`src/rtl/care_scheduler.sv`:
```
// Care-action scheduler: decay tick and stat selector generation, button/auto arbitration, per-action cooldown.
// Optional feature macro: CARE_SCHED_AGING_EN (auto requests win after 7 button grants while waiting).
module care_scheduler #(
   parameter int TICK_DIV = 10_000_000,
   parameter int COOLDOWN = 4
) (
   input  logic       clk,
   input  logic       reset,
   input  logic       enable,
   input  logic [5:0] req_btn,
   input  logic [5:0] req_auto,
   output logic [5:0] act_pulse,
   output logic       act_src,
   output logic       decay_tick,
   output logic [4:0] decay_sel,
   output logic [5:0] cooling
);
   localparam int CW = (TICK_DIV > 2) ? $clog2(TICK_DIV) : 1;
   localparam logic [CW-1:0] TICK_LAST = CW'(TICK_DIV - 1);
   localparam logic [3:0] CD_LOAD = 4'(COOLDOWN);

   typedef enum logic [1:0] {IDLE = 2'd0, GRANT = 2'd1, GAP = 2'd2} state_t;

   state_t        state_q, state_d;
   logic [CW-1:0] cnt_q, cnt_d;
   logic          tick_q, tick_d;
   logic [4:0]    sel_q, sel_d;
   logic [4:0]    lfsr_q, lfsr_d;
   logic [5:0]    pend_btn_q, pend_btn_d;
   logic [5:0]    pend_auto_q, pend_auto_d;
   logic [2:0]    rr_q, rr_d;
   logic [2:0]    win_q, win_d;
   logic          src_q, src_d;
   logic [3:0]    cd_q [6];
   logic [3:0]    cd_d [6];

   logic [5:0]    elig_btn, elig_auto, cand, cand_rot, win_oh, clr_btn, clr_auto;
   logic [11:0]   cand_dbl;
   logic [2:0]    rot_pos, pick;
   logic [3:0]    pick_sum;
   logic          use_auto, commit, wrap, decide;

   assign wrap   = enable && (cnt_q == TICK_LAST);
   assign cnt_d  = !enable ? cnt_q : ((cnt_q == TICK_LAST) ? '0 : cnt_q + 1'b1);
   assign tick_d = wrap;
   assign lfsr_d = {lfsr_q[3:0], lfsr_q[4] ^ lfsr_q[2]};
   assign sel_d  = wrap ? (lfsr_q % 5'd6) : sel_q;

   assign commit = (state_q == GRANT);
   assign win_oh = 6'b000001 << win_q;

   for (genvar gi = 0; gi < 6; gi++) begin : g_act
      assign elig_btn[gi]  = pend_btn_q[gi] && (cd_q[gi] == 4'd0);
      assign elig_auto[gi] = pend_auto_q[gi] && (cd_q[gi] == 4'd0);
      assign cooling[gi]   = (cd_q[gi] != 4'd0);
      // A grant never shares a cycle with decay_tick, so load and decrement cannot collide.
      assign cd_d[gi] = (commit && (win_q == 3'(gi))) ? CD_LOAD :
                        (tick_q && (cd_q[gi] != 4'd0)) ? cd_q[gi] - 4'd1 : cd_q[gi];
   end

`ifdef CARE_SCHED_AGING_EN
   logic [2:0] age_q, age_d;
   assign use_auto = (elig_btn == '0) || ((age_q == 3'd7) && (elig_auto != '0));
   always_comb begin
      age_d = age_q;
      if (decide) begin
         if (use_auto)
            age_d = '0;
         else if ((elig_auto != '0) && (age_q != 3'd7))
            age_d = age_q + 3'd1;
      end
   end
   always_ff @(posedge clk) begin
      if (reset) age_q <= '0;
      else       age_q <= age_d;
   end
`else
   assign use_auto = (elig_btn == '0);
`endif

   // Round-robin search: rotate candidates so rr_q lands on bit 0, take the lowest set bit.
   assign cand     = use_auto ? elig_auto : elig_btn;
   assign cand_dbl = {cand, cand};
   assign cand_rot = cand_dbl[rr_q +: 6];
   always_comb begin
      rot_pos = '0;
      for (int k = 5; k >= 0; k--)
         if (cand_rot[k]) rot_pos = 3'(k);
   end
   assign pick_sum = {1'b0, rr_q} + {1'b0, rot_pos};
   assign pick     = (pick_sum >= 4'd6) ? 3'(pick_sum - 4'd6) : pick_sum[2:0];

   // GAP also evaluates, giving back-to-back actions one per two cycles.
   assign decide = (state_q != GRANT) && enable && (cnt_q != TICK_LAST) && (cand != '0);

   always_comb begin
      state_d = state_q;
      win_d   = win_q;
      src_d   = src_q;
      case (state_q)
         IDLE, GAP: begin
            if (decide) begin
               state_d = GRANT;
               win_d   = pick;
               src_d   = use_auto;
            end else begin
               state_d = IDLE;
            end
         end
         GRANT:   state_d = GAP;
         default: state_d = IDLE;
      endcase
   end

   assign clr_btn     = (commit && !src_q) ? win_oh : '0;
   assign clr_auto    = (commit &&  src_q) ? win_oh : '0;
   assign pend_btn_d  = enable ? ((pend_btn_q  & ~clr_btn)  | req_btn)  : '0;
   assign pend_auto_d = enable ? ((pend_auto_q & ~clr_auto) | req_auto) : '0;
   assign rr_d        = commit ? ((win_q == 3'd5) ? 3'd0 : win_q + 3'd1) : rr_q;

   always_ff @(posedge clk) begin
      if (reset) begin
         state_q     <= IDLE;
         cnt_q       <= '0;
         tick_q      <= 1'b0;
         sel_q       <= '0;
         lfsr_q      <= 5'b00001;
         pend_btn_q  <= '0;
         pend_auto_q <= '0;
         rr_q        <= '0;
         win_q       <= '0;
         src_q       <= 1'b0;
         for (int i = 0; i < 6; i++) cd_q[i] <= '0;
      end else begin
         state_q     <= state_d;
         cnt_q       <= cnt_d;
         tick_q      <= tick_d;
         sel_q       <= sel_d;
         lfsr_q      <= lfsr_d;
         pend_btn_q  <= pend_btn_d;
         pend_auto_q <= pend_auto_d;
         rr_q        <= rr_d;
         win_q       <= win_d;
         src_q       <= src_d;
         cd_q        <= cd_d;
      end
   end

   // Reset aborts an in-flight grant within its own cycle.
   assign act_pulse  = (commit && !reset) ? win_oh : '0;
   assign act_src    = src_q;
   assign decay_tick = tick_q;
   assign decay_sel  = sel_q;

endmodule

```
`config.mk`:
```
export PLATFORM = asap7
export DESIGN_NAME = care_scheduler
export DESIGN_NICKNAME = d
export VERILOG_FILES = /design/src/rtl/care_scheduler.sv
export SDC_FILE = /design/constraint.sdc
export NUM_CORES = 1
export LEC_CHECK = 0
export BUFFER_PORTS_ARGS = -buffer_cell BUFx2_ASAP7_75t_R
export CELL_PAD_IN_SITES_DETAIL_PLACEMENT = 1
export CELL_PAD_IN_SITES_GLOBAL_PLACEMENT = 1
export CORE_AREA = 1 1 12.1 12.3
export CORNER = TC
export CTS_BUF_LIST = BUFx4_ASAP7_75t_R BUFx8_ASAP7_75t_R BUFx16f_ASAP7_75t_R
export CTS_CLUSTER_DIAMETER = 10
export DETAILED_ROUTE_END_ITERATION = 16
export DIE_AREA = 0 0 13.1 13.3
export HOLD_SLACK_MARGIN = 8.0
export PLACE_DENSITY_LB_ADDON = 0.1
export RECOVER_POWER = 50
export SLEW_MARGIN = 20
export SYNTH_ARGS = -nofsm -noshare
export SYNTH_HDL_FRONTEND = slang
export SYNTH_SLANG_ARGS = --single-unit
```
`constraint.sdc`:
```
# times in ps, capacitances in fF
create_clock -name clk -period 1020 [get_ports clk]
set_input_delay 255 -clock clk [delete_from_list [all_inputs] [get_ports clk]]
set_output_delay 255 -clock clk [all_outputs]
set_load 1 [all_outputs]
```
`asap7_excerpts/config.mk`:
```
# Excerpt of asap7/config.mk
# The design's config.mk overrides what is set with ?=.
export DONT_USE_CELLS          = *x1p*_ASAP7* *xp*_ASAP7*
export DONT_USE_CELLS          += SDF* ICG*
export IO_PLACER_H             ?= M4
export IO_PLACER_V             ?= M5
export PLACE_DENSITY ?= 0.60
export MIN_ROUTING_LAYER       ?= M2
export MIN_CLK_ROUTING_LAYER   ?= M4
export MAX_ROUTING_LAYER       ?= M7
```
`asap7_excerpts/tech.lef`:
```
# Excerpt of asap7/lef/asap7_tech_1x_201209.lef
LAYER M1
  TYPE ROUTING ;
  DIRECTION VERTICAL ;
  PITCH 0.036 ;
  WIDTH 0.018 ;
END M1
LAYER M2
  TYPE ROUTING ;
  DIRECTION HORIZONTAL ;
  WIDTH 0.018 ;
  PITCH 0.045 0.036 ;
END M2
LAYER M3
  TYPE ROUTING ;
  DIRECTION VERTICAL ;
  PITCH 0.036 ;
  WIDTH 0.018 ;
END M3
LAYER M4
  TYPE ROUTING ;
  DIRECTION HORIZONTAL ;
  PITCH 0.048 ;
  WIDTH 0.024 ;
END M4
LAYER M5
  TYPE ROUTING ;
  DIRECTION VERTICAL ;
  PITCH 0.048 ;
  WIDTH 0.024 ;
END M5
LAYER M6
  TYPE ROUTING ;
  DIRECTION HORIZONTAL ;
  PITCH 0.064 ;
  WIDTH 0.032 ;
END M6
LAYER M7
  TYPE ROUTING ;
  DIRECTION VERTICAL ;
  PITCH 0.064 ;
  WIDTH 0.032 ;
  TYPE ROUTING ;
  DIRECTION VERTICAL ;
END M7
# Excerpt of asap7/lef/asap7sc7p5t_28_R_1x_220121a.lef
SITE asap7sc7p5t
  CLASS CORE ;
  SIZE 0.054 BY 0.270 ;
END asap7sc7p5t
```
`asap7_excerpts/setRC.tcl`:
```
# Excerpt of asap7/setRC.tcl
# Resistance in kohm and capacitance in fF, per um of wire. Final timing uses extracted values instead.
set_layer_rc -layer M2 -resistance 4.62311E-02 -capacitance 1.84542E-01
set_layer_rc -layer M3 -resistance 3.63251E-02 -capacitance 1.53955E-01
set_layer_rc -layer M4 -resistance 2.03083E-02 -capacitance 1.89434E-01
set_layer_rc -layer M5 -resistance 1.93005E-02 -capacitance 1.71593E-01
set_layer_rc -layer M6 -resistance 1.18619E-02 -capacitance 1.76146E-01
set_layer_rc -layer M7 -resistance 1.25311E-02 -capacitance 1.47030E-01
set_wire_rc -signal -resistance 3.23151E-02 -capacitance 1.73323E-01
set_wire_rc -clock -resistance 5.13971E-02 -capacitance 1.44549E-01
```
`asap7_excerpts/cells.lib`:
```
/* Excerpt of the cell library that the flow read, with its values unchanged. It holds, for a
   selection of cell families, the type with the most instances after synthesis of run 1. Some cells
   of the worst setup path after layout of run 1 are included. Some of that path's arcs have their
   delay table, with only the index points near the path's slews and loads. All files have the units
   and conditions of the first. Other cells, attributes and tables are omitted. */
/* asap7/lib/NLDM/asap7sc7p5t_INVBUF_RVT_TT_nldm_220122.lib.gz */
library (asap7sc7p5t_INVBUF_RVT_TT_nldm_211120) {
  delay_model : table_lookup;
  capacitive_load_unit (1,ff);
  leakage_power_unit : "1pW";
  time_unit : "1ps";
  voltage_unit : "1V";
  input_threshold_pct_fall : 50;
  input_threshold_pct_rise : 50;
  nom_temperature : 25;
  nom_voltage : 0.7;
  output_threshold_pct_fall : 50;
  output_threshold_pct_rise : 50;
  slew_lower_threshold_pct_fall : 10;
  slew_lower_threshold_pct_rise : 10;
  slew_upper_threshold_pct_fall : 90;
  slew_upper_threshold_pct_rise : 90;
  operating_conditions (PVT_0P7V_25C) {
    process : 1;
    temperature : 25;
    voltage : 0.7;
  }
  lu_table_template (delay_template_7x7_x1) {
    variable_1 : input_net_transition;
    variable_2 : total_output_net_capacitance;
  }
  cell (BUFx2_ASAP7_75t_R) {
    area : 0.0729;
    pin (Y) {
      direction : output;
      function : "A";
      timing () {
        related_pin : "A";
        timing_sense : positive_unate;
        timing_type : combinational;
        cell_rise (delay_template_7x7_x1) {
          index_1 ("10, 20, 40, 80, 160");
          index_2 ("1.44, 2.88, 5.76, 11.52, 23.04");
          values ( \
            "18.9382, 22.2233, 28.3809, 39.8884, 62.7182", \
            "22.2077, 25.515, 31.5351, 43.0399, 65.9169", \
            "27.6291, 31.04, 37.1229, 48.6769, 71.4952", \
            "34.9755, 38.488, 44.615, 56.2311, 79.1033", \
            "44.65, 48.4698, 54.6971, 66.3408, 89.2373" \
          );
        }
        cell_fall (delay_template_7x7_x1) {
          index_1 ("5, 10");
          index_2 ("23.04, 46.08, 92.16");
          values ( \
            "55.2937, 92.8053, 167.651", \
            "57.0363, 94.5265, 169.396" \
          );
        }
      }
    }
    pin (A) {
      direction : input;
      capacitance : 0.534279;
      rise_capacitance : 0.534279;
      fall_capacitance : 0.53423;
    }
  }
  cell (INVx1_ASAP7_75t_R) {
    area : 0.04374;
    leakage_power () {
      value : 51.1588;
    }
    pin (Y) {
      direction : output;
      function : "!A";
      timing () {
        related_pin : "A";
        timing_sense : negative_unate;
        timing_type : combinational;
        cell_rise (delay_template_7x7_x1) {
          index_1 ("40, 80, 160");
          index_2 ("1.44, 2.88, 5.76");
          values ( \
            "20.6986, 28.2361, 39.9619", \
            "28.1233, 38.7407, 54.3196", \
            "38.3047, 53.061, 74.7708" \
          );
        }
      }
    }
    pin (A) {
      direction : input;
      capacitance : 0.619928;
      rise_capacitance : 0.619928;
      fall_capacitance : 0.619647;
    }
  }
}
/* asap7/lib/NLDM/asap7sc7p5t_SEQ_RVT_TT_nldm_220123.lib */
library (asap7sc7p5t_SEQ_RVT_TT_nldm_220123) {
  cell (DFFHQNx1_ASAP7_75t_R) {
    area : 0.2916;
    leakage_power () {
      value : 229.737;
    }
    pin (QN) {
      direction : output;
      function : "IQN";
    }
    pin (CLK) {
      direction : input;
      capacitance : 0.474736;
      rise_capacitance : 0.474467;
      fall_capacitance : 0.474736;
    }
    pin (D) {
      direction : input;
      capacitance : 0.558822;
      rise_capacitance : 0.558822;
      fall_capacitance : 0.555706;
    }
    ff (IQN,IQNN) {
      clocked_on : "CLK";
      next_state : "!D";
    }
  }
}
/* asap7/lib/NLDM/asap7sc7p5t_SIMPLE_RVT_TT_nldm_211120.lib.gz */
library (asap7sc7p5t_SIMPLE_RVT_TT_nldm_211120) {
  lu_table_template (delay_template_7x7_x1) {
    variable_1 : input_net_transition;
    variable_2 : total_output_net_capacitance;
  }
  cell (AND3x1_ASAP7_75t_R) {
    area : 0.08748;
    leakage_power () {
      value : 100.76;
    }
    pin (Y) {
      direction : output;
      function : "(A * B * C)";
      timing () {
        related_pin : "A";
        timing_sense : positive_unate;
        timing_type : combinational;
        cell_rise (delay_template_7x7_x1) {
          index_1 ("80, 160");
          index_2 ("0.72, 1.44");
          values ( \
            "37.527, 41.366", \
            "46.8281, 50.8046" \
          );
        }
      }
    }
    pin (A) {
      direction : input;
      capacitance : 0.589755;
      rise_capacitance : 0.589102;
      fall_capacitance : 0.589755;
    }
    pin (B) {
      direction : input;
      capacitance : 0.553015;
      rise_capacitance : 0.553015;
      fall_capacitance : 0.541101;
    }
    pin (C) {
      direction : input;
      capacitance : 0.55229;
      rise_capacitance : 0.55229;
      fall_capacitance : 0.539277;
    }
  }
  cell (NAND2x1_ASAP7_75t_R) {
    area : 0.08748;
    leakage_power () {
      value : 91.2355;
    }
    pin (Y) {
      direction : output;
      function : "(!A) + (!B)";
    }
    pin (A) {
      direction : input;
      capacitance : 0.990183;
      rise_capacitance : 0.990183;
      fall_capacitance : 0.953971;
    }
    pin (B) {
      direction : input;
      capacitance : 0.990331;
      rise_capacitance : 0.988843;
      fall_capacitance : 0.990331;
    }
  }
}
```
Yosys cells after proc, flatten, opt, wreduce, memory -nomap -nowiden

Cells that the tools add are included.

Register bits after elaboration: 80
Input bits: 15
Output and inout port bits: 19
Logic and storage cells: 145

Add/subtract/negate cells: 10
Div/mod/pow operators: 1
$lt $le $gt $ge: 1
Equality and inequality tests: 10
Shift operators: 2
Multiplexer cells: 27
Bitwise logic cells: 8
Reductions and logical operators: 64

Operator list:

| cell                                                              | count |
|---|---|
| two-way mux 3 bit                                                 | 20 |
| logical AND 1 bit                                                 | 31 |
| adder 24 x 1 -> 24 bit, second input constant                     | 1 |
| == test 24 bit, second input constant                             | 1 |
| zero test 4 bit                                                   | 6 |
| two-way mux 24 bit                                                | 1 |
| two-way mux 6 bit                                                 | 4 |
| inequality test 24 bit, second input constant                     | 1 |
| nonzero test 4 bit                                                | 6 |
| subtractor 4 x 1 -> 4 bit, second input constant                  | 6 |
| OR reduction 2 bit                                                | 8 |
| bitwise AND 6 bit                                                 | 2 |
| inverter 6 bit                                                    | 2 |
| bitwise OR 6 bit                                                  | 2 |
| nonzero test 2 bit                                                | 6 |
| variable part select 12 x 4 -> 6 bit                              | 1 |
| == test 3 x 2 -> 1 bit, second input constant                     | 2 |
| == test 3 bit, second input constant                              | 2 |
| zero test 6 bit                                                   | 1 |
| nonzero test 6 bit                                                | 1 |
| left shift 1 x 3 -> 6 bit, first input constant                   | 1 |
| remainder unit 5 x 3 -> 5 bit, second input constant              | 1 |
| adder 3 x 3 -> 4 bit                                              | 1 |
| greater-or-equal comparator 4 x 3 -> 1 bit, second input constant | 1 |
| 14 further kinds                                                  | 15 |

Logic depth before layout (Yosys ltp)

Gate-level depths: netlist of run 1.

Word-level depth: 14
Gate-level depth with buffers: 15

Worst setup path before layout of run 1

No wires, ideal clock.

Path type: input to output
From: input reset
To: output act_pulse[2]
Data arrival time: 347.8 ps
Slack: 417.2 ps
Stages: 3
Buffers on the path: 2
Cell sequence: BUFx2 -> BUFx2 -> NOR2x1

Word-level cells in the longest chain between the ends: 3

RTL lines:

| item              | RTL line | source |
|---|---|---|
| start, declared   | 8        | `input logic reset,` |
| zero test 1 bit   | 150      | `assign act_pulse = (commit && !reset) ? win_oh : '0;` |
| logical AND 1 bit | 150      |  |
| two-way mux 6 bit | 150      |  |
| end, declared     | 12       | `output logic [5:0] act_pulse,` |

No other way between the ends.

Worst setup path in the final report of run 1

From: input reset
To: output act_pulse[3]

The elaborated chain is that of the path after synthesis.

The excerpt's cells in the synthesized netlist of run 1

Cells by type:

| cell type                     | count | total area (µm²) |
|---|---|---|
| DFFHQNx1                      | 78    | 22.745 |
| INVx1                         | 56    | 2.449 |
| AND3x1                        | 38    | 3.324 |
| NAND2x1                       | 38    | 3.324 |
| BUFx2                         | 16    | 1.166 |
| types not in the excerpt (33) | 266   | 29.422 |
| all cells                     | 492   | 62.432 |

Slew, load and delay along the final worst setup path of run 1

Loads are pin plus wire capacitance. Wire resistance can move a delay away from a plain table lookup.

Path type: input to output
Input arrival: 255.0 ps

Arcs:

| cell type | timing arc | transitions  | input wire delay (ps) | slew at the input (ps) | fanout | output load (fF) | arc delay (ps) | output arrival (ps) |
|---|---|---|---|---|---|---|---|---|
| BUFx2     | A to Y     | fall to fall | 0.0                   | 0.1                    | 23     | 23.25            | 50.5           | 305.5 |
| INVx1     | A to Y     | fall to rise | 6.2                   | 92.4                   | 6      | 5.57             | 56.0           | 367.8 |
| BUFx2     | A to Y     | rise to rise | 0.5                   | 69.3                   | 22     | 15.99            | 60.5           | 428.8 |
| AND3x1    | A to Y     | rise to rise | 4.6                   | 80.8                   | 1      | 0.75             | 37.8           | 471.2 |
| BUFx2     | A to Y     | rise to rise | 0.1                   | 14.4                   | 1      | 1.14             | 19.7           | 490.9 |

Data arrival time: 491.0 ps
Required time: 765.0 ps
Slack: 274.0 ps

==> run_results.csv, run 1 <==
group,metric,value,unit
yosys,synth_sequential_area_ratio,36.4,%
drt,m4WireLength,74,um
drt,wl_per_cell,2.03,um
clock_network,ctsRootBufferMaster,"BUFx4_ASAP7_75t_R",
pwr,leakage,59.9,nW
clock_network,cts-root-to-sink-buffers,2,
floorplanning,die-area,174,um^2
clock_network,tritoncts,"done",
worst_setup_path,crit_path_max_fanout,23,
yosys,ys_types,38,
placed_design,postPlaceCellArea,66.0,um^2
clock_network,clk_transition_reported_paths,25,ps
clock_network,post-cts-setup-buffers,0,
worst_setup_path,critPathLaunchType,"input port",
timing,final-setup-viol-count,0,
pwr,power_per_cell_area,3010,mW/mm^2
clock_network,cts_max_level,3,
yosys,synth-async-reset-ratio,0,%
timing,fin_max_slew_vios,0,
drt,firstDrtPassIters,3,
floorplanning,coreArea,123,um^2
worst_setup_path,cp_data_required_time,765,ps
timing,fmaxAchievable,1340,MHz
layout,final_layout_size_suffix_gt1_share,29.4,%
worst_setup_path,rrSetupSlack,454,ps
timing,timing.max_slew.rel_slack,63.2,%
worst_setup_path,critical_path_arrival,491,ps
worst_setup_path,worst_path_max_delay_cell,"BUFx2_ASAP7_75t_R",
worst_setup_path,cp-end-kind,"output pin",
worst_setup_path,cpLargestDelayFamily,"buffers and inverters",
clock_network,clock_sink_count,78,
yosys,synth_area_leaders,"DFFHQNx1_ASAP7_75t_R (36%), AND3x1_ASAP7_75t_R (5.3%), NAND2x1_ASAP7_75t_R (5.3%)",
global_routing,grt_pass1_wl,2020,um
clock_network,post_cts_hold_buffer_count,0,
drt,drt-initial-drc-count,63,
job,max_cap_viol_count,0,
yosys,synth_top_cells_by_count,"DFFHQNx1_ASAP7_75t_R (78), INVx1_ASAP7_75t_R (56), AND3x1_ASAP7_75t_R (38), NAND2x1_ASAP7_75t_R (38), NOR2x1_ASAP7_75t_R (36)",
yosys,synth.most_common_cell,"DFFHQNx1_ASAP7_75t_R",
floorplanning,floorplan.io_pins,34,
drt,wirelength,1230,um
global_routing,number_of_global_route_vias_before_repair,4271,
timing,slew_at_the_pin_closest_to_its_max_slew_limit,118,ps
drt,routedLengthm2,509,um
min_path,hold_path.class,"register to register",
drt,route.antenna.remaining_nets,0,
timing,timing.clock.skew,4.14,ps
yosys,yosysTopAreaCell,"DFFHQNx1_ASAP7_75t_R",
placed_design,port_buffers,31,
global_routing,grt_max_degree,24,
timing,final_period_minus_worst_setup_slack,746,ps
yosys,post_synth_inst_count,492,
global_routing,grt_overflow,0,
timing,timing.final.hold_violations,0,
yosys,primary_flip_flop_cell_chosen_by_synthesis_mapping,"DFFHQNx1_ASAP7_75t_R",
placed_design,gpl.final_weighted_congestion,0.542,
yosys,yosysWarnings,1,
run_status,run_status,"complete, no violations",
layout,layout.nets,535,
floorplanning,core.rowCount,41,
worst_setup_path,critical-path-max-stage-delay,61,ps
drt,route.vias.total,4364,
floorplanning,dieWidth,13.1,um
layout,n_antenna_cell,0,
placed_design,dp_hpwl,948,um
worst_setup_path,cp_common_cell,"BUFx2_ASAP7_75t_R",
yosys,netlist_area,62.4,um^2
global_routing,grt_util_all_layers,8.93,%
clock_network,clock_latency,64,ps
pwr,ir_worst_vdd,1.45,mV
yosys,synth_top_cell_area_share,36.4,%
worst_setup_path,crit_path_cell_trace,"BUFx2 -> INVx1 -> BUFx2 -> AND3x1 -> BUFx2",
floorplanning,dieHeight,13.3,um
layout,final_core_util,55.4,%
worst_setup_path,cp.buffers_inverters,4,
clock_network,cts_made_buffers,9,
worst_setup_path,path_class,"input port to output pin",
layout,finalInstanceArea,67.9,um^2
drt,viasPerCell,7.20,
yosys,post_synth.cell_area_avg,0.127,um^2
timing,finalSetupTns,0,ps
timing,setup_repair_after_global_routing_missed_its_margin,"no",
pwr,total_power,0.204,mW
clock_network,ctsResizeCount,0,
layout,flow.area_growth_from_synthesis,8.69,%
drt,detailroute.wirelength.m3,620,um
floorplanning,initial_core_util,50.9,%
yosys,number_of_synthesized_register_bits,78,
timing,min_period_over_period,73.1,%
drt,post-route-drc-count,0,
-- cell type report --
type / instances / area [um^2]
multi-input combinational: 340 / 35.9
clock inverter: 3 / 0.292
clock buffer: 13 / 1.62
inverter: 56 / 2.45
tie: 2 / 0.0875
fill: 882 / 54.7
timing repair buffer: 32 / 2.33
sequential: 78 / 22.7
tap: 82 / 2.39
-- path summary, 6_finish.rpt --
path / cells past startpoint / endpoint / startpoint
max: 5 / act_pulse[3] / reset
min: 1 / lfsr_q[1] / lfsr_q[0]
max reg2reg: 14 / win_q[2] / cd_q[12]
min reg2reg: 1 / lfsr_q[1] / lfsr_q[0]
-- flip-flops by register name (all words and copies together) (netlist names), 2 cells and up --
register,cells
pend_btn_q,6
rr_q,3
win_q,3
cnt_q,24
cd_q,24
pend_auto_q,6
lfsr_q,5
state_q,2
decay_sel,3
-- placed cells by master (no fill, tap or decap), drive strengths merged, types with 2 or more instances in the layout --
| master | synthesis | layout |
|---|---|---|
| AO22 | 3 | 3 |
| XOR2 | 6 | 6 |
| XNOR2 | 9 | 9 |
| AO21 | 19 | 19 |
| AOI21 | 13 | 13 |
| AO211 | 3 | 3 |
| AND5 | 5 | 5 |
| AOI22 | 2 | 2 |
| AO221 | 2 | 2 |
| NAND3 | 2 | 2 |
| INV | 56 | 59 |
| OA211 | 16 | 16 |
| OR4 | 13 | 13 |
| OR3 | 26 | 26 |
| AND3 | 39 | 39 |
| OR2 | 12 | 12 |
| BUF | 17 | 45 |
| NOR2 | 36 | 36 |
| OA21 | 30 | 30 |
| NAND2 | 38 | 38 |
| AOI221 | 3 | 3 |
| OAI21 | 7 | 7 |
| DFFHQN | 78 | 78 |
| AND2 | 24 | 24 |
| TIELO | 1 | 2 |
| AOI211 | 11 | 11 |
| NOR3 | 3 | 3 |
| AND4 | 11 | 11 |
-- worst register-to-register path, stage delays in order (launching register included) --
cell and delay, ps:
DFFHQNx1_ASAP7_75t_R 68, AND4x1_ASAP7_75t_R 47, AO22x1_ASAP7_75t_R 49, OR4x1_ASAP7_75t_R 56, OA211x2_ASAP7_75t_R 47, OA33x2_ASAP7_75t_R 44
NAND3x1_ASAP7_75t_R 22, AO211x2_ASAP7_75t_R 35, NAND2x1_ASAP7_75t_R 13, OR2x2_ASAP7_75t_R 28, FAx1_ASAP7_75t_R 26, XNOR2x2_ASAP7_75t_R 42
XNOR2x2_ASAP7_75t_R 32, AO21x1_ASAP7_75t_R 20, OA211x2_ASAP7_75t_R 25
-- per-layer routing --
layer  global-route usage (%)  part of all wire, %  vias to the layer above
M7                          0                    0                        -
M6                          0                    0                        0
M5                       2.24                  2.0                        0
M1                          -                    -                     1760
M4                       2.34                  6.0                       31
M3                       18.2                   50                      157
M2                       20.8                   41                     2416
-- cell families (layout without fill, tap and decap cells) --
kind of cell | count (synthesis) | after routing | share of synthesized area [%]
xor gates and xnor gates | 15 | 15 | 3.85
AOI/OAI and AO/OA | 115 | 115 | 22.6
DFF | 78 | 78 | 36.4
buffers and inverters | 73 | 104 | 5.93
other | 1 | 2 | 0.0701
adders and majority gates | 1 | 1 | 0.327
and+or+nand+nor | 209 | 209 | 30.8
-- stage by stage --
step	instances	setup WS [ps]	hold WS, ps
after global placement	590	294	51.9
final	606	274	51.5
after floorplan	493	417	49.5
after global routing	606	262	53.1
after detailed placement	590	291	54.3
after CTS	606	290	52.2
-- power breakdown --
part,total (mW),internal (mW),switching [mW],leakage (nW)
combinational,0.0431,0.0189,0.0241,40.2
sequential,0.0972,0.0935,0.00376,17.2
clock,0.0640,0.0309,0.0331,2.42
total,0.204,0.143,0.0610,59.9
No activity file was read; power rests on OpenSTA's default activity.
==> run 2, diff against run 1 <==
ABC_AREA = 1   (was not set)
CORE_AREA = 1 1 13.4 13.6   (was 1 1 12.1 12.3)
DIE_AREA = 0 0 14.4 14.6   (was 0 0 13.1 13.3)
clock period = 730 ps   (was 1020 ps; I/O delays follow)
==> run_results.csv, run 2 <==
group,metric,value,unit
run_status,run_status,"complete, no violations",
min_path,timing.hold.worst.start,"lfsr_q[0]",
min_path,hold_path.class,"register to register",
drt,routedLengthm2,626,um
worst_setup_path,cp_data_required_time,778,ps
yosys,synth_simple_gate_area_share,35.1,%
global_routing,grt_overflow,0,
timing,final-setup-viol-count,0,
drt,route.vias.total,5081,
yosys,synth-async-reset-ratio,0,%
floorplanning,initial_core_util,48.1,%
clock_network,tritoncts,"done",
clock_network,ctsResizeCount,0,
yosys,synth_fa_ha_area_share,0.276,%
layout,finalInstanceArea,79.1,um^2
pwr,power_report.internal_total,0.189,mW
clock_network,ctsRootBufferMaster,"BUFx4_ASAP7_75t_R",
yosys,yosysWarnings,1,
timing,fin_max_slew_vios,0,
timing,final_period_minus_worst_setup_slack,558,ps
pwr,power.sequential.fraction,47.1,%
clock_network,post_cts_hold_buffer_count,0,
layout,flow.area_growth_from_synthesis,7.00,%
clock_network,clock_latency,66,ps
worst_setup_path,crit_path_max_fanout,7,
pwr,clock_power_share,28.2,%
yosys,largest_family_of_logic_cells_by_synthesized_area,"simple AND/OR/NAND/NOR gates",
yosys,primary_flip_flop_cell_chosen_by_synthesis_mapping,"DFFHQNx1_ASAP7_75t_R",
layout,final-instance-count-excl-fill,734,
drt,m4WireLength,92,um
placed_design,dp_hpwl,1230,um
yosys,synth_top_cell_area_share,30.8,%
timing,fmaxAchievable,1790,MHz
worst_setup_path,path_class,"register to register",
drt,wl_per_cell,2.11,um
timing,setup_repair_after_global_routing_missed_its_margin,"no",
drt,post-route-drc-count,0,
global_routing,number_of_global_route_vias_before_repair,5112,
worst_setup_path,critPathLaunch,"cd_q[4]",
pwr,leakage,70.1,nW
yosys,yosys.area_share.xor_xnor,0.651,%
global_routing,grt_max_degree,26,
yosys,synth_area_leaders,"DFFHQNx1_ASAP7_75t_R (31%), AOI21x1_ASAP7_75t_R (10%), NOR2x1_ASAP7_75t_R (7.5%)",
yosys,synth_top_cells_by_count,"INVx1_ASAP7_75t_R (90), DFFHQNx1_ASAP7_75t_R (78), AOI21x1_ASAP7_75t_R (64)",
clock_network,clk_transition_reported_paths,25,ps
drt,detailroute.wirelength.m3,793,um
clock_network,post-cts-setup-buffers,0,
clock_network,cts_made_buffers,9,
yosys,post_synth_inst_count,613,
worst_setup_path,critPathLaunchType,"register",
drt,viasPerCell,6.92,
global_routing,grt_util_all_layers,9.32,%
yosys,post_synth.cell_area_avg,0.121,um^2
layout,largest_registers,"cd_q (24), cnt_q (24)",
clock_network,clock_sink_count,78,
placed_design,gpl.final_weighted_congestion,0.553,
timing,timing.final.hold_violations,0,
pwr,p_sw,0.0957,mW
yosys,ys_types,33,
worst_setup_path,cp-end-kind,"register",
floorplanning,dieWidth,14.4,um
yosys,netlist_area,73.9,um^2
drt,wirelength,1550,um
yosys,synth_sequential_area_ratio,30.8,%
drt,firstDrtPassIters,4,
timing,timing.clock.skew,5.76,ps
floorplanning,coreArea,154,um^2
drt,route.antenna.remaining_nets,0,
layout,layout.nets,653,
yosys,synth_compound_area_share,25.0,%
pwr,sw_frac_of_total,33.6,%
pwr,power_per_cell_area,3600,mW/mm^2
placed_design,postPlaceCellArea,77.4,um^2
layout,layout_common_cells,"INVx1_ASAP7_75t_R (90), DFFHQNx1_ASAP7_75t_R (78), AOI21x1_ASAP7_75t_R (64)",
timing,finalSetupTns,0,ps
yosys,yosysTopAreaCell,"DFFHQNx1_ASAP7_75t_R",
layout,final_layout_size_suffix_gt1_share,24.3,%
pwr,ir_worst_vdd,0.873,mV
timing,min_period_over_period,76.4,%
yosys,number_of_synthesized_register_bits,78,
job,max_cap_viol_count,0,
global_routing,grt_pass1_wl,2500,um
placed_design,place.detailed.instances,718,
floorplanning,core.rowCount,46,
floorplanning,die-area,210,um^2
timing,slew_at_the_pin_closest_to_its_max_slew_limit,174,ps
worst_setup_path,regToRegStartpoint,"cd_q[4]",
placed_design,port_buffers,31,
worst_setup_path,critical_path_arrival,606,ps
timing,timing.max_slew.rel_slack,45.7,%
yosys,synth.most_common_cell,"INVx1_ASAP7_75t_R",
layout,layout_commonest_cell,"INVx1_ASAP7_75t_R",
layout,fillerInstances,1086,
floorplanning,floorplan.io_pins,34,
layout,n_antenna_cell,0,
floorplanning,dieHeight,14.6,um
drt,drt-initial-drc-count,95,
pwr,share_comb_of_total_power,24.8,%
clock_network,cts_max_level,3,
clock_network,cts-root-to-sink-buffers,2,
run 2: cell types whose count changed in the layout (fill, tap and decap cells not counted), sizes merged, moves of 15 or more:
cell	previous run	this run
NOR2	36	70
OAI21	7	33
NAND2	38	60
INV	59	100
AOI21	13	64
OR3	26	11
run 2: worst paths after layout:
| path | slack [ps] | depth (start not counted) | end |
|---|---|---|---|
| worst max register to register | 172 | 17 | win_q[1] |
| worst min-delay path | 53 | 1 | lfsr_q[1] |
| worst max-delay path | 172 | 17 | win_q[1] |
| worst min register to register | 53 | 1 | lfsr_q[1] |
run 2: through the flow:
stage	setup WS [ps]	total power [mW]	hold WS, ps	utilization [%]
floorplan	222	0.201	50.7	-
global placement	182	0.209	53.5	50.4
detailed placement	177	0.210	54.3	50.4
CTS	174	0.286	54.0	51.5
global route	141	0.294	54.6	51.5
finish	172	0.284	53.3	51.5
run 2: critical path: stages, from the launching register on:
cell	delay, ps
DFFHQNx1_ASAP7_75t_R	73
NAND2x2_ASAP7_75t_R	19
NOR3x1_ASAP7_75t_R	29
NOR3x2_ASAP7_75t_R	45
NAND2x2_ASAP7_75t_R	39
OAI21x1_ASAP7_75t_R	22
NAND2x1_ASAP7_75t_R	23
AOI21x1_ASAP7_75t_R	24
OAI21x1_ASAP7_75t_R	17
NAND2x1_ASAP7_75t_R	14
OAI21x1_ASAP7_75t_R	14
AOI21x1_ASAP7_75t_R	14
OR3x1_ASAP7_75t_R	46
FAx1_ASAP7_75t_R	88
OAI21x1_ASAP7_75t_R	25
NAND2x1_ASAP7_75t_R	17
NAND2x1_ASAP7_75t_R	12
AOI21x1_ASAP7_75t_R	13
run 2: layout make-up:
cell class / count / area [um^2] / area share, %
clock inverters: 5 / 0.394 / 0.498
inverters: 95 / 4.23 / 5.35
repair buffers: 35 / 2.58 / 3.26
well taps: 92 / 2.68 / 3.39
tie cells: 2 / 0.0875 / 0.111
clock buffers: 11 / 1.27 / 1.60
flip-flops and latches: 78 / 22.7 / 28.8
multi-input cells: 416 / 45.1 / 57.0
run 2: metal layers:
| metal | part of all wire [%] | vias to the layer above | GRT usage [%] |
|---|---|---|---|
| M1 | - | 2067 | - |
| M6 | 0 | 0 | 0 |
| M2 | 40 | 2816 | 20.2 |
| M7 | 0 | - | 0 |
| M3 | 51 | 164 | 19.8 |
| M5 | 2.3 | 0 | 2.53 |
| M4 | 5.9 | 34 | 2.45 |
run 2: logic make-up (layout without fill, tap and decap cells):
family	after synthesis	count (layout)
AO/OA/AOI/OAI	164	164
XOR/XNOR	3	3
adder cells (fa/ha/maj)	1	1
buffers and inverters	118	146
flip-flops	78	78
other	1	2
AND/OR/NAND/NOR	248	248
run 2: power by group through the flow:
| stage | Clock (mW) | Combinational, mW | Sequential [mW] |
|---|---|---|---|
| after floorplan | 0 | 0.0626 | 0.138 |
| after global placement | 0 | 0.0699 | 0.139 |
| after detailed placement | 0 | 0.0705 | 0.139 |
| after CTS | 0.0815 | 0.0708 | 0.134 |
| after global routing | 0.0858 | 0.0739 | 0.134 |
| final | 0.0802 | 0.0704 | 0.134 |
==> run 3, diff against run 2 <==
clock period = 555 ps   (was 730 ps; I/O delays follow)
==> run_results.csv, run 3 (synthesis gave the netlist of run 2 again) <==
group,metric,value,unit
layout,finalInstanceArea,79.3,um^2
drt,wl_per_cell,2.08,um
drt,route.vias.total,5152,
timing,fmaxAchievable,1870,MHz
floorplanning,floorplan.io_pins,34,
clock_network,ctsRootBufferMaster,"BUFx4_ASAP7_75t_R",
pwr,ir_worst_vdd,1.06,mV
global_routing,grt_pass1_wl,2490,um
layout,flow.area_growth_from_synthesis,7.34,%
placed_design,port_buffers,31,
placed_design,dp_hpwl,1200,um
timing,fin_max_slew_vios,0,
floorplanning,dieHeight,14.6,um
clock_network,cts-root-to-sink-buffers,2,
global_routing,number_of_global_route_vias_before_repair,5144,
layout,layout.nets,655,
layout,sequential_cell_area,22.7,um^2
clock_network,cts_made_buffers,9,
timing,timing.final.hold_violations,0,
timing,hold-worst-slack,53.9,ps
global_routing,grt_max_degree,26,
drt,drt-initial-drc-count,109,
layout,final-instance-count-excl-fill,735,
placed_design,place.detailed.instances,719,
floorplanning,coreArea,154,um^2
layout,final_layout_size_suffix_gt1_share,24.4,%
timing,timing.max_slew.rel_slack,46.2,%
pwr,total_power,0.381,mW
global_routing,grt_overflow,0,
worst_setup_path,crit_path_cell_trace,"NAND2x2 -> NOR3x1 -> NOR3x2 -> NAND2x2 -> OAI21x1 -> NAND2x1 -> AOI21x1 -> OAI21x1 -> NAND2x1 -> OAI21x1 -> AOI21x1 -> OR3x1 -> FAx1 -> BUFx3 -> AOI21x1 -> NAND2x1 -> AOI21x1",
run_status,run_status,"complete, no violations",
floorplanning,die-area,210,um^2
timing,final_period_minus_worst_setup_slack,536,ps
timing,timing.clock.skew,4.74,ps
clock_network,clk_transition_reported_paths,25,ps
clock_network,ctsResizeCount,0,
floorplanning,dieWidth,14.4,um
clock_network,clock_sink_count,78,
layout,largest_registers,"cd_q (24), cnt_q (24)",
worst_setup_path,crit_path_max_fanout,7,
worst_setup_path,worst_path_max_delay_cell,"DFFHQNx1_ASAP7_75t_R",
timing,slew_at_the_pin_closest_to_its_max_slew_limit,172,ps
drt,post-route-drc-count,0,
placed_design,postPlaceCellArea,77.5,um^2
worst_setup_path,cp_data_required_time,604,ps
layout,multiInputGateArea,45.1,um^2
drt,wirelength,1530,um
layout,layout_common_cells,"INVx1_ASAP7_75t_R (90), DFFHQNx1_ASAP7_75t_R (78), AOI21x1_ASAP7_75t_R (64)",
pwr,leakage,70.6,nW
layout,n_antenna_cell,0,
drt,viasPerCell,7.01,
worst_setup_path,critical_path_arrival,585,ps
placed_design,gpl.final_weighted_congestion,0.546,
drt,route.antenna.remaining_nets,0,
job,max_cap_viol_count,0,
worst_setup_path,critPathLaunch,"cd_q[4]",
worst_setup_path,cp_common_cell,"AOI21x1_ASAP7_75t_R",
drt,firstDrtPassIters,4,
layout,layout_commonest_cell,"INVx1_ASAP7_75t_R",
floorplanning,initial_core_util,48.1,%
timing,setup_repair_after_global_routing_missed_its_margin,"no",
layout,fillerInstances,1108,
timing,min_period_over_period,96.6,%
timing,finalSetupTns,0,ps
worst_setup_path,critical-path-max-stage-delay,74,ps
floorplanning,core.rowCount,46,
clock_network,clock_latency,65,ps
min_path,timing.hold.worst.start,"cnt_q[1]",
min_path,hold_path.class,"register to register",
worst_setup_path,regToRegStartpoint,"cd_q[4]",
clock_network,cts_max_level,3,
timing,final-setup-viol-count,0,
clock_network,tritoncts,"done",
global_routing,grt_util_all_layers,9.26,%
worst_setup_path,path_class,"register to register",
worst_setup_path,rrSetupSlack,19,ps
worst_setup_path,critPathLaunchType,"register",
pwr,power_per_cell_area,4810,mW/mm^2
worst_setup_path,cp-end-kind,"register",
-- run 3: changes by cell type in the layout (fill, tap and decap cells not counted), sizes merged --
cell and change:
BUF +4, INV -3
-- run 3: path summary, 6_finish.rpt --
check,endpoint,depth (start not counted)
min,cnt_q[1],1
max reg2reg,win_q[1],17
max,win_q[1],17
min reg2reg,cnt_q[1],1
-- run 3: routing by layer --
layer | routed length [um] | GRT usage [%] | vias up
M1 | - | - | 2071
M2 | 632 | 20.7 | 2889
M3 | 765 | 19.3 | 161
M4 | 91 | 2.13 | 31
M5 | 36 | 2.55 | 0
M6 | 0 | 0 | 0
M7 | 0 | 0 | -
-- run 3: final cells by class --
| type | instances | share of cell area, % |
|---|---|---|
| tie cells | 2 | 0.110 |
| multi-input cells | 416 | 56.8 |
| clock buffers | 13 | 1.95 |
| flip-flops and latches | 78 | 28.7 |
| inverters | 95 | 5.33 |
| repair buffers | 37 | 3.49 |
| clock inverters | 2 | 0.221 |
| well taps | 92 | 3.38 |
-- run 3: metrics by stage --
step / util (%) / setup slack, ps
floorplan: - / 47.4
global placement: 50.5 / 8.21
detailed placement: 50.5 / 1.06
CTS: 51.7 / 20.6
global route: 51.7 / 0.309
finish: 51.7 / 19.0
-- run 3: timing repair --
action / CTS / global route
endpoints found under the setup margin: 2 / 0
setup buffers: 1 / 0
hold buffers: 0 / 0
-- run 3: worst max-delay path, delay by kind of cell, from the launching register on --
kind / cells / cell delay, ps
and+or+nand+nor: 8 / 230
buffers and inverters: 1 / 29
DFF: 1 / 74
AOI/OAI and AO/OA: 7 / 125
adders and majority gates: 1 / 57
-- run 3: power breakdown --
group	switching (mW)	leakage [nW]	internal, mW	total [mW]
combinational	0.0611	51.2	0.0328	0.0940
sequential	0.00438	17.2	0.171	0.176
clock	0.0591	2.15	0.0526	0.112
